==> src/rtl/sync_fifo_param.sv <==
// rtl/sync_fifo_param.sv - single-clock parameterised FIFO with status flags and error pulses
// Optional macro SYNC_FIFO_FWFT_EN selects first-word-fall-through read data.
module sync_fifo_param #(
   parameter int WIDTH     = 8,
   parameter int DEPTH     = 16,
   parameter int AF_THRESH = DEPTH - 2,
   parameter int AE_THRESH = 2
) (
   input  logic                     clk,
   input  logic                     rst,
   input  logic                     write_en,
   input  logic                     read_en,
   input  logic [WIDTH-1:0]         data_in,
   output logic [WIDTH-1:0]         data_out,
   output logic                     full,
   output logic                     empty,
   output logic                     almost_full,
   output logic                     almost_empty,
   output logic [$clog2(DEPTH):0]   count,
   output logic                     overflow,
   output logic                     underflow
);

   localparam int AW = $clog2(DEPTH);
   localparam int CW = AW + 1;
   localparam logic [CW-1:0] DEPTH_C = CW'(DEPTH);
   localparam logic [CW-1:0] AF_C    = CW'(AF_THRESH);
   localparam logic [CW-1:0] AE_C    = CW'(AE_THRESH);

   logic [WIDTH-1:0] mem [DEPTH];
   logic [AW-1:0]    wr_ptr;
   logic [AW-1:0]    rd_ptr;
   logic [CW-1:0]    cnt_q;
   logic             ovf_q;
   logic             udf_q;
   logic             rd_acc;
   logic             wr_acc;

   assign full         = (cnt_q == DEPTH_C);
   assign empty        = (cnt_q == '0);
   assign almost_full  = (cnt_q >= AF_C);
   assign almost_empty = (cnt_q <= AE_C);
   assign count        = cnt_q;
   assign overflow     = ovf_q;
   assign underflow    = udf_q;

   // A pop frees a slot in the same cycle, so a write at full is accepted alongside it.
   assign rd_acc = read_en && !empty;
   assign wr_acc = write_en && (!full || rd_acc);

   always_ff @(posedge clk or negedge rst) begin
      if (!rst) begin
         wr_ptr <= '0;
         rd_ptr <= '0;
         cnt_q  <= '0;
         ovf_q  <= 1'b0;
         udf_q  <= 1'b0;
      end else begin
         ovf_q <= write_en && full && !rd_acc;
         udf_q <= read_en && empty;
         if (wr_acc)
            wr_ptr <= wr_ptr + AW'(1);
         if (rd_acc)
            rd_ptr <= rd_ptr + AW'(1);
         if (wr_acc && !rd_acc)
            cnt_q <= cnt_q + CW'(1);
         else if (rd_acc && !wr_acc)
            cnt_q <= cnt_q - CW'(1);
      end
   end

   // Storage is deliberately left out of reset.
   always_ff @(posedge clk) begin
      if (wr_acc)
         mem[wr_ptr] <= data_in;
   end

`ifdef SYNC_FIFO_FWFT_EN
   assign data_out = empty ? '0 : mem[rd_ptr];
`else
   logic [WIDTH-1:0] data_q;

   always_ff @(posedge clk or negedge rst) begin
      if (!rst)
         data_q <= '0;
      else if (rd_acc)
         data_q <= mem[rd_ptr];
   end

   assign data_out = data_q;
`endif

endmodule

==> config.mk <==
export PLATFORM = asap7
export DESIGN_NAME = sync_fifo_param
export DESIGN_NICKNAME = d
export VERILOG_FILES = /design/src/rtl/sync_fifo_param.sv
export SDC_FILE = /design/constraint.sdc
export NUM_CORES = 1
export LEC_CHECK = 0
export BUFFER_PORTS_ARGS = -buffer_cell BUFx2_ASAP7_75t_R
export CELL_PAD_IN_SITES_DETAIL_PLACEMENT = 2
export CELL_PAD_IN_SITES_GLOBAL_PLACEMENT = 2
export CORE_AREA = 1.2 1.2 15.2 21
export CORNER = TC
export CTS_BUF_LIST = BUFx16f_ASAP7_75t_R
export CTS_CLUSTER_DIAMETER = 50
export DETAILED_ROUTE_END_ITERATION = 16
export DIE_AREA = 0 0 16.4 22.2
export GPL_ROUTABILITY_DRIVEN = 0
export PLACE_DENSITY_LB_ADDON = 0.1
export SKIP_CTS_REPAIR_TIMING = 1
export SYNTH_ARGS = -nofsm -noshare
export SYNTH_HDL_FRONTEND = slang
export SYNTH_SLANG_ARGS = --single-unit
==> constraint.sdc <==
# times in ps, capacitances in fF
create_clock -name clk -period 319 [get_ports clk]
set_input_delay 47.85 -clock clk [delete_from_list [all_inputs] [get_ports clk]]
set_output_delay 47.85 -clock clk [all_outputs]
set_load 2 [all_outputs]
==> out/qor.yml <==
timing:
  slew_violations: 0
  relSlewSlack_pct: 61.67
  max_freq_mhz: 3069
  rsz0062_at_grt: "true"
  worstMarginPinSlew_ps: 122.7
  post-route-period-util_pct: 102.1
  setup_viol: 3
  final-hold-violation-count: 0
  timing.final.ws_setup_ps: -6.845
  fin_skew_ps: 13.09
  finalCriticalPeriod_ps: 325.8
synthesis:
  async_flop_share_pct: 15.23
  ys_seq_area_share_pct: 45.00
  ys_warn_count: 1
  ys_ff_latch: 151
  yosysTopAreaCellShare_pct: 36.48
  ys.flop_type: "DFFHQNx1"
  syn_area_per_cell_um2: 0.1362
  synthesis.area_um2: 102.3
  synth_cell_types: 34
  yosys-top-cells-area: "DFFHQNx1 (36%), AO21x1 (15%), NOR2x1 (11%)"
  synth_top_cell_by_area: "DFFHQNx1"
  synth_cells: 751
setup_path:
  crit_chain: "AND4x2, NAND2x2, NAND2x2, INVx2, FAx1, BUFx3, INVx2, OR3x1, OA21x2, XNOR2x2"
  worstPathArrival_ps: 366
  required_ps: 359
  worstSetupEndpointType: "flop"
  slowest_delay_ps: 60
  worst_path_max_delay_cell: "DFFASRHQNx1"
  crit_path_max_fanout: 3
  critical_path_class: "flop to flop"
  critPathLaunchType: "flop"
drt:
  m3_length_um: 1264
  via_per_inst: 7.041
  vias: 6703
  wl_m4_um: 133
  drt_iter0_markers: 167
  drt_pass1_iterations: 4
  top_layer: "M5"
  wl_per_cell_um: 2.524
  drcViolationCount: 0
  routed_wirelength_um: 2403
  wl_m2_um: 962
  drtAntennaViolNets: 0
power:
  p_seq_share_pct: 39.1
  switching_share_pct: 32.14
  p_per_area_nw_per_um2: 29430
  p_leak_nw: 87.28
  p_int_mw: 2.271
  max-vdd-ir-drop_mv: 7.365
  p_clk_share_pct: 19.2
  pwr-share-comb_pct: 41.7
  p_sw_mw: 1.076
hold_path:
  hold_class: "primary input to async pin"
cts:
  cts.sinks: 151
  cts.clk_slew.worst_paths_ps: 12
  clk_latency_ps: 65
  cts_buffers: 17
  cts_root_buf: "BUFx16f"
  clk_path_buf_depth: 2
  cts_tree: "done"
  cts_max_level: 4
layout:
  final_cell_area_um2: 113.7
  mostFrequentLayoutCell: "AO21x1"
  nets: 809
  layout_common_cells: "AO21x1 (175), DFFHQNx1 (128), NOR2x1 (125), AND2x2 (65), INVx1 (38)"
  final.fill_count: 1617
  ff_latch_area_um2: 46.04
  areaGrowthSynthToFinish_pct: 11.17
  insertedDiodeCount: 0
  final_util_pct: 42.00
  multiInputGateArea_um2: 48.39
  drive_gt1_share_pct: 27.60
status:
  violations: "setup timing"
  outcome: "finished, violations left"
global_routing:
  globalRouteTotalUtil_pct: 8.364
  grt_pass1_vias: 6660
  grt_pass1_wl_um: 3724
  grt_max_degree: 44
  grt-ovfl-total: 0
die:
  fp-row-count: 72
  die_width_um: 16.40
  die_y_um: 22.20
  dieArea_um2: 364.1
  core_area_um2: 270.8
  io_pins: 31
  initial_core_util_pct: 37.77
place:
  dp_hpwl_um: 1635
  port_buffers: 30
  dpl_cell_area_um2: 106.6
flow_run:
  cap_violations: 0
## layout make-up
| cell class | count | area share [%] |
|---|---|---|
| inverters | 38 | 1.513 |
| tie cells | 23 | 0.8845 |
| multi-input cells | 496 | 42.55 |
| well taps | 144 | 3.692 |
| repair buffers | 68 | 5.051 |
| clock buffers | 18 | 5.076 |
| flip-flops and latches | 151 | 40.48 |
| clock inverters | 14 | 0.7563 |
## critical path: cells and delay by family (launching register included)
family | cells | cell delay (ps)
buffers and inverters | 3 | 49
flip-flops | 1 | 60
XOR/XNOR | 1 | 28
adder cells (fa/ha/maj) | 1 | 42
AO/OA/AOI/OAI | 1 | 25
AND/OR/NAND/NOR | 4 | 104
## synthesized netlist by cell type, types with 2 or more instances
cell type,n
AND2x2,65
AND3x1,11
AND4x1,5
AND4x2,6
AND5x2,3
AO21x1,175
AO21x2,6
AO221x1,30
BUFx2,29
BUFx3,16
BUFx4f,4
BUFx6f,15
DFFASRHQNx1,23
DFFHQNx1,128
FAx1,2
INVx1,37
NAND2x1,16
NOR2x1,125
OA211x2,4
OA21x2,16
OA222x2,7
OR2x2,4
OR3x1,2
OR4x1,3
OR5x1,2
XNOR2x2,9
## power groups by stage
stage	sequential, mW	clock (mW)	combinational [mW]
global placement	1.32	0	1.37
global route	1.33	0.671	1.48
finish	1.31	0.642	1.40
floorplan	1.29	0	1.20
detailed placement	1.32	0	1.38
CTS	1.31	0.653	1.39
## kinds of logic after synthesis
logic type | count (synthesis) | share of synthesized area, %
XOR/XNOR | 9 | 1.411
buffers and inverters | 103 | 7.767
adder cells (fa/ha/maj) | 2 | 0.3990
AO/OA/AOI/OAI | 241 | 23.44
other | 1 | 0.04275
flip-flops | 151 | 45.00
AND/OR/NAND/NOR | 244 | 21.93
## per-stage QoR
step	setup TNS (ps)	worst slack (ps)	hold slack, ps	power [mW]	std cells
2_1_floorplan	-87.59	-33.60	26.69	2.499	773
3_3_place_gp	-0.9351	-0.9351	51.43	2.685	914
3_5_place_dp	-5.663	-5.663	53.56	2.708	914
4_1_cts	-8.141	-8.141	3.014	3.357	946
5_1_grt	-39.48	-16.13	5.837	3.478	952
6_report	-14.65	-6.845	6.607	3.347	952
## path summary, 6_finish.rpt
kind | from | to | slack (ps) | cells past startpoint
max | count[0] | count[4] | -7 | 10
min | rst | rd_ptr[3] | 7 | 1
max reg2reg | count[0] | count[4] | -7 | 10
min reg2reg | mem[7][3] | mem[7][3] | 54 | 1
max in group asynchronous | rst | rd_ptr[0] | 278 | 1
min in group clk | read_en | underflow | 13 | 2
## flip-flops by register name, summed over array words and instances (netlist names)
register,cells
count,5
underflow,1
overflow,1
data_out,8
rd_ptr,4
wr_ptr,4
mem,128
## layer usage
| metal | track usage, % | vias to the layer above |
|---|---|---|
| M2 | 18.22 | 3849 |
| M6 | 0 | 0 |
| M7 | 0 | - |
| M1 | - | 2605 |
| M4 | 1.975 | 32 |
| M3 | 17.98 | 217 |
| M5 | 2.257 | 0 |
(Power assumes the default switching activity.)
